### config.mk
export PLATFORM = ihp-sg13g2
export DESIGN_NAME = wb_seq_ctrl
export DESIGN_NICKNAME = d
export VERILOG_FILES = /design/src/rtl/wb_seq_ctrl.sv
export SDC_FILE = /design/constraint.sdc
export NUM_CORES = 1
export LEC_CHECK = 0
export ABC_AREA = 1
export BUFFER_PORTS_ARGS = -buffer_cell sg13g2_buf_2
export CORE_UTILIZATION = 25
export DETAILED_ROUTE_END_ITERATION = 8
export GPL_TIMING_DRIVEN = 0
export PLACE_DENSITY = 0.48
export SYNTH_ARGS = -nofsm -noshare
export SYNTH_HDL_FRONTEND = slang
export SYNTH_SLANG_ARGS = --single-unit
### constraint.sdc
create_clock -name clk -period 1.3 [get_ports clk]
set_input_delay 0.065 -clock clk [delete_from_list [all_inputs] [get_ports clk]]
set_output_delay 0.065 -clock clk [all_outputs]
set_load 0.01 [all_outputs]
### src/rtl/wb_seq_ctrl.sv
// ---------------------------------------------------------------------------
// wb_seq_ctrl
// Writeback sequencing controller. It accepts one retiring instruction at a
// time, waits for the data-memory response when the instruction is a load,
// and then drives the register-file write for exactly one cycle. A load that
// gets no response within TIMEOUT wait cycles is aborted with an error pulse.
//
// Ports
//   clk, rst            single clock, synchronous active-high reset
//   instr_valid_i       retiring instruction presented
//   ready_o             controller idle, accepts an instruction this cycle
//   wb_en_i             instruction writes rd
//   wb_src_i            writeback source: 00 ALU, 01 load, 10 PC-link, 11 LUI
//   rd_addr_i           destination register
//   mem_rsp_valid_i     load response valid
//   mem_rsp_data_i      load response data
//   mem_rsp_ready_o     controller accepts a load response
//   rd_select_o         register-file mux select (wb_src encoding)
//   load_o              load-path select to the register-file mux
//   load_data_o         captured load data
//   reg_we_o            register-file write enable
//   reg_waddr_o         register-file write address
//   retire_o            one-cycle pulse when writeback completes
//   err_o               one-cycle pulse on load timeout
// ---------------------------------------------------------------------------
module wb_seq_ctrl #(
  parameter int TIMEOUT = 15
) (
  input  logic        clk,
  input  logic        rst,
  input  logic        instr_valid_i,
  output logic        ready_o,
  input  logic        wb_en_i,
  input  logic [1:0]  wb_src_i,
  input  logic [4:0]  rd_addr_i,
  input  logic        mem_rsp_valid_i,
  input  logic [31:0] mem_rsp_data_i,
  output logic        mem_rsp_ready_o,
  output logic [1:0]  rd_select_o,
  output logic        load_o,
  output logic [31:0] load_data_o,
  output logic        reg_we_o,
  output logic [4:0]  reg_waddr_o,
  output logic        retire_o,
  output logic        err_o
);

  typedef enum logic [1:0] {
    IDLE,
    WAIT_MEM,
    WRITE,
    ERR
  } state_e;

  localparam logic [1:0] SRC_LOAD = 2'b01;
  // Last wait cycle index; reaching it without a response aborts the load.
  localparam logic [7:0] WAIT_LAST = 8'(TIMEOUT - 1);

  state_e      state_q, state_d;
  logic [7:0]  waitCnt_q, waitCnt_d;
  logic        wbEn_q;
  logic [1:0]  wbSrc_q;
  logic [4:0]  rd_q;
  logic [31:0] loadData_q;

  logic accept;
  logic rspAccept;

  assign accept    = instr_valid_i && (state_q == IDLE);
  assign rspAccept = mem_rsp_valid_i && (state_q == WAIT_MEM);

  // State register and wait counter.
  always_ff @(posedge clk) begin
    if (rst) begin
      state_q   <= IDLE;
      waitCnt_q <= 8'd0;
    end else begin
      state_q   <= state_d;
      waitCnt_q <= waitCnt_d;
    end
  end

  // Instruction fields are captured only on acceptance, so later input
  // changes are invisible; load data is captured only on an accepted response.
  always_ff @(posedge clk) begin
    if (rst) begin
      wbEn_q     <= 1'b0;
      wbSrc_q    <= 2'b00;
      rd_q       <= 5'd0;
      loadData_q <= 32'd0;
    end else begin
      if (accept) begin
        wbEn_q  <= wb_en_i;
        wbSrc_q <= wb_src_i;
        rd_q    <= rd_addr_i;
      end
      if (rspAccept) begin
        loadData_q <= mem_rsp_data_i;
      end
    end
  end

  // Next-state logic. A response in the final wait cycle still wins over
  // the timeout.
  always_comb begin
    state_d   = state_q;
    waitCnt_d = waitCnt_q;
    unique case (state_q)
      IDLE: begin
        if (accept) begin
          if (wb_src_i == SRC_LOAD) begin
            state_d   = WAIT_MEM;
            waitCnt_d = 8'd0;
          end else begin
            state_d = WRITE;
          end
        end
      end
      WAIT_MEM: begin
        if (mem_rsp_valid_i) begin
          state_d = WRITE;
        end else if (waitCnt_q == WAIT_LAST) begin
          state_d = ERR;
        end else begin
          waitCnt_d = waitCnt_q + 8'd1;
        end
      end
      WRITE:   state_d = IDLE;
      ERR:     state_d = IDLE;
      default: state_d = IDLE;
    endcase
  end

  // Output logic. The mux controls follow the latched instruction for as
  // long as it is in flight and fall back to zero in IDLE.
  always_comb begin
    ready_o         = 1'b0;
    mem_rsp_ready_o = 1'b0;
    retire_o        = 1'b0;
    err_o           = 1'b0;
    reg_we_o        = 1'b0;
    rd_select_o     = 2'b00;
    load_o          = 1'b0;
    reg_waddr_o     = 5'd0;
    load_data_o     = loadData_q;
    if (state_q == IDLE) begin
      ready_o = 1'b1;
    end else begin
      rd_select_o = wbSrc_q;
      load_o      = (wbSrc_q == SRC_LOAD);
      reg_waddr_o = rd_q;
    end
    if (state_q == WAIT_MEM) begin
      mem_rsp_ready_o = 1'b1;
    end
    if (state_q == WRITE) begin
      retire_o = 1'b1;
      reg_we_o = wbEn_q && (rd_q != 5'd0);
    end
    if (state_q == ERR) begin
      err_o = 1'b1;
    end
  end

endmodule

==> results of run 1 <==
## timing repair
| action | in CTS | in global routing |
|---|---|---|
| hold buffers | 33 | 0 |
| endpoints found under the hold margin | 37 | 0 |
| gates resized for setup | 6 | 3 |
| setup endpoints to repair | 26 | 22 |
## cell usage after synthesis (2+ instances only)
master,count
inv_1,51
dfrbpq_1,50
a21oi_1,46
o21ai_1,42
nor2_1,29
nand2_1,23
nand2_2,6
nor3_1,6
nand3_1,5
buf_1,4
buf_8,4
nor2b_1,4
buf_2,3
nor2_2,3
buf_4,2
## final timing paths
kind                                  from              end  slack, ns
worst max-delay path                   rst  load_data_o[27]       0.11
worst min-delay path               wb_en_i           wbEn_q       0.02
worst max register to register  state_q[1]  load_data_o[27]       0.12
worst min register to register      wbEn_q           wbEn_q       0.29
## power by group
group / internal (W) / switching (W)
combinational: 0.000166 / 0.000157
clock: 0.000270 / 0.000369
sequential: 0.00214 / 0.0000197
## layer usage
metal | GRT usage, % | up-vias | wire length (um)
Metal5 | 0 | - | 0
Metal4 | 0 | 0 | 79
Metal2 | 12.73 | 930 | 5698
Metal3 | 8.192 | 14 | 4567
Metal1 | - | 1292 | -
## state kept, by name, indices dropped and copies added (netlist names)
name / flops
wbEn_q: 1
load_data_o: 32
waitCnt_q: 8
rd_q: 5
wbSrc_q: 2
state_q: 2
## cells by family (layout without fill, tap and decap cells)
| group | Yosys count | after routing | synth area share (%) |
|---|---|---|---|
| AO/OA/AOI/OAI | 88 | 88 | 18.24 |
| buffers and inverters | 66 | 216 | 10.86 |
| flip-flops | 50 | 50 | 55.97 |
| other | 1 | 50 | 0.1658 |
| AND/OR/NAND/NOR | 79 | 79 | 14.76 |
## cell usage in the layout (no fill, tap or decap)
cell	count
buf_2	95
inv_1	57
tiehi	50
dfrbpq_1	48
a21oi_1	46
o21ai_1	42
dlygate4sd3_1	33
nor2_1	28
nand2_1	23
buf_1	13
buf_4	12
nand2_2	6
nor3_1	6
nand3_1	5
nor2_2	4
buf_8	4
nor2b_1	4
dfrbpq_2	2
inv_4	1
nor4_1	1
inv_2	1
nor2b_2	1
nand4_1	1
## stage by stage
| stage | cells | power (W) | setup TNS (ns) | area, um^2 |
|---|---|---|---|---|
| 4_1_cts | 483 | 0.003170 | 0 | 6347 |
| 2_1_floorplan | 333 | 0.002326 | 0 | 4732 |
| 6_report | 483 | 0.003124 | 0 | 6356 |
| 3_5_place_dp | 435 | 0.002454 | -3.410 | 5632 |
| 3_3_place_gp | 421 | 0.002443 | 0 | 5530 |
| 5_1_grt | 483 | 0.003261 | 0 | 6356 |
## final cells by class
class / count / area (um^2) / area share (%)
sequential: 50 / 2453 / 38.60
buffer: 13 / 179.6 / 2.826
tie: 50 / 362.9 / 5.709
inverter: 53 / 295.7 / 4.653
clock inverter: 6 / 32.66 / 0.5138
multi-input combinational: 167 / 1448 / 22.78
clock buffer: 9 / 130.6 / 2.055
timing repair buffer: 135 / 1453 / 22.87
## tightest hold or removal path: stages
cell and delay [ns]:
buf_2 0.06, o21ai_1 0.08, a21oi_1 0.03
==> results_tabular.tex, run 1 <==
\begin{tabular}{lr}
\hline
Metric & Value \\
\hline
\multicolumn{2}{l}{\textbf{Status}} \\
\quad Outcome & finished, final reports clean \\
\multicolumn{2}{l}{\textbf{Floorplan}} \\
\quad Placeable core area & 16,960 um\^{}2 \\
\quad Vert. Die Dim & 167.3 um \\
\quad Die X-Extent & 167.3 um \\
\quad Boundary pin count & 89 \\
\quad Tapcells & 0 \\
\quad Die footprint & 27,990 um\^{}2 \\
\quad Effective utilization at floorplan & 25.80\% \\
\quad \# rows & 34 \\
\multicolumn{2}{l}{\textbf{Setup path}} \\
\quad Endpoint arrival time on the critical path & 1.30 ns \\
\quad Path depth of the worst reg2reg path & 9 \\
\quad Cell type group with the largest total delay on the critical path & buffers and inverters \\
\quad Classification of the worst setup path & input port to flop \\
\quad CP cell instances & dlygate4sd3\_1 -> buf\_2 -> inv\_1 -> buf\_1 -> buf\_1 -> buf\_1 -> o21ai\_1 -> a21oi\_1 \\
\quad Largest stage delay, worst path & 0.36 ns \\
\quad Standard cell with the maximum stage delay on the critical path & dlygate4sd3\_1 \\
\quad Critical-path maximum fanout & 8 \\
\quad Crit path buf inv count & 6 \\
\quad Startpoint types & input port \\
\quad Critical Path Sink Type & flop \\
\quad Number of cells on the critical path & 8 \\
\quad Crit-path most repeated cell & buf\_1 \\
\quad Critical Path RT & 1.41 ns \\
\multicolumn{2}{l}{\textbf{Synthesis}} \\
\quad Cell type with the highest aggregate area in the netlist & dfrbpq\_1 \\
\quad Total standard cell area after synthesis & 4376 um\^{}2 \\
\quad Netlist cell types & 21 \\
\quad Synthesis Warnings & 1 \\
\quad Yosys top cell area share & 55.97\% \\
\quad Sequential share of the synthesized area & 55.97\% \\
\quad Post-Synthesis Cells & 284 \\
\quad Ys flop type & dfrbpq\_1 \\
\quad Register bit total from synthesis & 50 \\
\quad Per-instance average area after synthesis & 15.41 um\^{}2 \\
\quad Area contributors post-synth & dfrbpq\_1, a21oi\_1, o21ai\_1 \\
\multicolumn{2}{l}{\textbf{GRT}} \\
\quad Maximum number of pins on one net before global-route repair & 9 \\
\quad Final global-route overflow total & 0 \\
\quad Initial antenna violation count & 0 \\
\quad Vias in the first global route & 2,417 \\
\quad Tot GR Track Use & 5.104\% \\
\quad First-pass GRT wire length & 15,980 um \\
\multicolumn{2}{l}{\textbf{Power}} \\
\quad Maximum vdd drop & 4178 uV \\
\quad Leak & 688.1 nW \\
\quad Power per cell area & 491.6 nW/um\^{}2 \\
\multicolumn{2}{l}{\textbf{Drt}} \\
\quad Total via count in the routed design & 2,236 \\
\quad Final wirelength & 10,340 um \\
\quad Routed length per instance & 21.42 um \\
\quad Final antenna-violating net count & 0 \\
\quad Violation count after the first detailed-route iteration & 70 \\
\quad Vias per std cell & 4.629 \\
\quad Remaining DRCs & 0 \\
\quad Length of the first detailed-routing pass in iterations & 4 \\
\multicolumn{2}{l}{\textbf{Clock network}} \\
\quad CTS tree & done \\
\quad Clock-pin slew on the worst setup and hold paths & 0.05 ns \\
\quad Post CTS Setup Buffer Count & 0 \\
\quad H-tree depth & 3 \\
\quad Number of sinks driven by the clock tree & 50 \\
\quad CTS buffer count & 9 \\
\quad Largest buffer count on any clock path & 2 \\
\quad Root buffer cell & buf\_4 \\
\quad Later-pin clock latency in the skew report & 0.24 ns \\
\multicolumn{2}{l}{\textbf{Timing}} \\
\quad Final WS setup & 0.1128 ns \\
\quad Final clock period utilization by the worst path & 91.32\% \\
\quad Number of max-fanout violations in the final report & 0 \\
\quad Hold slack & 0.02267 ns \\
\quad Final-report max-slew violation count & 0 \\
\quad Achievable clock frequency & 842.3 MHz \\
\quad Final min period & 1.187 ns \\
\quad Number of hold violations in the final report & 0 \\
\quad Unrepaired setup endpoints after global routing & false \\
\quad Transition at the pin with the smallest max-transition slack & 0.1951 ns \\
\quad Max-Slew Margin vs Limit & 92.22\% \\
\quad Final setup skew & 0.003577 ns \\
\quad Setup violation total in the final timing report & 0 \\
\multicolumn{2}{l}{\textbf{Layout}} \\
\quad Fraction of layout cells with a size suffix above 1 & 26.09\% \\
\quad Final net count & 523 \\
\quad Number of diodes added for antenna fixing & 0 \\
\quad Fill cell instance count of the final layout & 1,141 \\
\quad Area delta synth->final & 45.23\% \\
\quad Post-layout util & 37.47\% \\
\multicolumn{2}{l}{\textbf{Hold path}} \\
\quad Class of the tightest hold or removal check & input port to flop \\
\quad Worst hold path cell count & 3 \\
\multicolumn{2}{l}{\textbf{Placement}} \\
\quad Final estimated routing congestion in global placement & 0.5361 \\
\quad Post-placement setup slack & -0.1731 ns \\
\quad Hpwl dp & 7847 um \\
\quad Count of input and output buffers & 88 \\
\multicolumn{2}{l}{\textbf{Run}} \\
\quad Maximum capacitance violations & 0 \\
\hline
\end{tabular}
(Power assumes the default switching activity.)
==> run 2: changes to the inputs <==
Settings changed: PLACE_DENSITY 0.48 to default, PLACE_DENSITY_LB_ADDON from default to 0.15.
==> run 2 against run 1 <==
Against the previous run:
- register-to-register slack hardly changed
- power decreased by 0.67%
- sequential cell count unchanged
- critical path depth stayed put
- core utilization did not move
- largest power group unchanged
- combinational power is essentially flat
- non-clock buffer count unchanged
- worst setup slack worse by 0.015 ns
- global-route usage is 0.088 points lower
==> results_tabular.tex, run 2 (synthesis results as in run 1) <==
\begin{tabular}{lr}
\hline
Metric & Value \\
\hline
\multicolumn{2}{l}{\textbf{Floorplan}} \\
\quad Effective utilization at floorplan & 25.80\% \\
\quad \# rows & 34 \\
\quad Vert. Die Dim & 167.3 um \\
\quad Boundary pin count & 89 \\
\quad Tapcells & 0 \\
\quad Die X-Extent & 167.3 um \\
\quad Die footprint & 27,990 um\^{}2 \\
\quad Placeable core area & 16,960 um\^{}2 \\
\multicolumn{2}{l}{\textbf{Timing}} \\
\quad Number of hold violations in the final report & 0 \\
\quad Final-report max-slew violation count & 0 \\
\quad Transition at the pin with the smallest max-transition slack & 0.2157 ns \\
\quad Unrepaired setup endpoints after global routing & false \\
\quad Achievable clock frequency & 831.7 MHz \\
\quad Final setup skew & 0.005598 ns \\
\quad Number of max-fanout violations in the final report & 0 \\
\quad Max-Slew Margin vs Limit & 91.40\% \\
\quad Final WS setup & 0.09758 ns \\
\quad Final clock period utilization by the worst path & 92.49\% \\
\quad Setup violation total in the final timing report & 0 \\
\quad Hold slack & 0.03329 ns \\
\quad Final min period & 1.202 ns \\
\multicolumn{2}{l}{\textbf{GRT}} \\
\quad Final global-route overflow total & 0 \\
\quad Maximum number of pins on one net before global-route repair & 9 \\
\quad Vias in the first global route & 2,411 \\
\quad Tot GR Track Use & 5.015\% \\
\quad First-pass GRT wire length & 15,720 um \\
\quad Initial antenna violation count & 0 \\
\multicolumn{2}{l}{\textbf{Setup path}} \\
\quad Endpoint arrival time on the critical path & 1.31 ns \\
\quad Path depth of the worst reg2reg path & 9 \\
\quad Register-to-register setup slack & 0.11 ns \\
\quad Critical-path maximum fanout & 8 \\
\quad Classification of the worst setup path & input port to flop \\
\quad Critical Path Sink Type & flop \\
\quad Critical Path RT & 1.41 ns \\
\quad Startpoint types & input port \\
\multicolumn{2}{l}{\textbf{Power}} \\
\quad Leak & 688.6 nW \\
\quad Net switching share of the total power & 16.92\% \\
\quad Clk network pwr share & 20.0\% \\
\quad Combinational power share & 10.4\% \\
\quad Maximum vdd drop & 3657 uV \\
\quad Power per cell area & 488.3 nW/um\^{}2 \\
\quad Sequential fraction of design power & 69.7\% \\
\quad Cell internal pwr & 0.002578 W \\
\quad Switching power & 0.0005252 W \\
\multicolumn{2}{l}{\textbf{Layout}} \\
\quad Final net count & 523 \\
\quad Fill cell instance count of the final layout & 1,136 \\
\quad Fraction of layout cells with a size suffix above 1 & 25.67\% \\
\quad Flip-flop count of the largest register, all copies and words added & 32 \\
\quad Number of diodes added for antenna fixing & 0 \\
\quad Area delta synth->final & 45.23\% \\
\quad Commonest cells after routing, fill and taps aside & buf\_2, inv\_1, tiehi, dfrbpq\_1, a21oi\_1 \\
\quad Most common cell after layout, fill and taps aside & buf\_2 \\
\multicolumn{2}{l}{\textbf{Placement}} \\
\quad Hpwl dp & 7937 um \\
\quad Post-placement setup slack & -0.1390 ns \\
\quad Final estimated routing congestion in global placement & 0.5138 \\
\quad Count of input and output buffers & 88 \\
\multicolumn{2}{l}{\textbf{Drt}} \\
\quad Total via count in the routed design & 2,234 \\
\quad Vias per std cell & 4.625 \\
\quad Routed wire length on Metal4 & 64 um \\
\quad Routed length per instance & 20.92 um \\
\quad Metal2 layer wirelength in the final routing & 5692 um \\
\quad Final antenna-violating net count & 0 \\
\quad Metal3 WL post-DR & 4346 um \\
\quad Violation count after the first detailed-route iteration & 68 \\
\quad Remaining DRCs & 0 \\
\quad Length of the first detailed-routing pass in iterations & 4 \\
\quad Final wirelength & 10,100 um \\
\multicolumn{2}{l}{\textbf{Clock network}} \\
\quad CTS tree & done \\
\quad Clock-pin slew on the worst setup and hold paths & 0.05 ns \\
\quad H-tree depth & 3 \\
\quad CTS buffer count & 9 \\
\quad Number of sinks driven by the clock tree & 50 \\
\quad Post CTS Setup Buffer Count & 0 \\
\quad Largest buffer count on any clock path & 2 \\
\quad Root buffer cell & buf\_4 \\
\quad Later-pin clock latency in the skew report & 0.24 ns \\
\multicolumn{2}{l}{\textbf{Hold path}} \\
\quad Worst hold path cell count & 3 \\
\quad Class of the tightest hold or removal check & input port to flop \\
\multicolumn{2}{l}{\textbf{Run}} \\
\quad Maximum capacitance violations & 0 \\
\multicolumn{2}{l}{\textbf{Status}} \\
\quad Outcome & finished, final reports clean \\
\hline
\end{tabular}
run 2: path summary, 6_finish.rpt:
| kind | start | endpoint |
|---|---|---|
| min reg2reg | wbEn_q | wbEn_q |
| max | rst | wbSrc_q[1] |
| max reg2reg | state_q[1] | load_data_o[9] |
| min | wb_en_i | wbEn_q |
run 2: power by group through the flow:
stage                     combinational [W]  sequential, W  clock [W]
final                              0.000322        0.00216   0.000620
after global routing               0.000360        0.00216   0.000718
after CTS                          0.000326        0.00216   0.000662
after detailed placement           0.000264        0.00219          0
after global placement             0.000254        0.00219          0
after floorplan                    0.000133        0.00219          0
run 2: worst max-delay path, stage by stage:
cell and delay (ns):
dlygate4sd3_1 0.36, buf_2 0.11, inv_1 0.06, buf_1 0.18, buf_1 0.15, buf_1 0.22
o21ai_1 0.08, a21oi_1 0.08
run 2: repair_timing:
item,CTS,global route
setup endpoints to repair,26,24
hold buffers,33,0
endpoints found under the hold margin,37,0
resized for setup,3,5
run 2: layout make-up:
type	count	area, um^2	share of cell area (%)
Sequential cell	50	2451	38.57
Multi-Input combinational cell	167	1444	22.72
Buffer	13	179.6	2.826
Clock inverter	6	32.66	0.5138
Timing Repair Buffer	135	1459	22.95
Inverter	53	295.7	4.653
Clock buffer	9	130.6	2.055
Tie cell	50	362.9	5.709
run 2: layer usage:
layer   track usage, %  up-vias  part of all wire, %
Metal2           12.81      937                   56
Metal4               0        0                 0.63
Metal5               0        -                    0
Metal3           7.822        6                   43
Metal1               -     1291                    -
run 2: stage by stage:
stage / utilization [%] / power [W] / area (um^2) / setup TNS, ns / instances
after floorplan: - / 0.002326 / 4732 / 0 / 333
after global placement: 32.60 / 0.002445 / 5530 / 0 / 421
after detailed placement: 33.20 / 0.002456 / 5632 / -1.962 / 435
after CTS: 37.37 / 0.003148 / 6340 / 0 / 483
after global routing: 37.47 / 0.003240 / 6356 / 0 / 483
final: 37.47 / 0.003104 / 6356 / 0 / 483
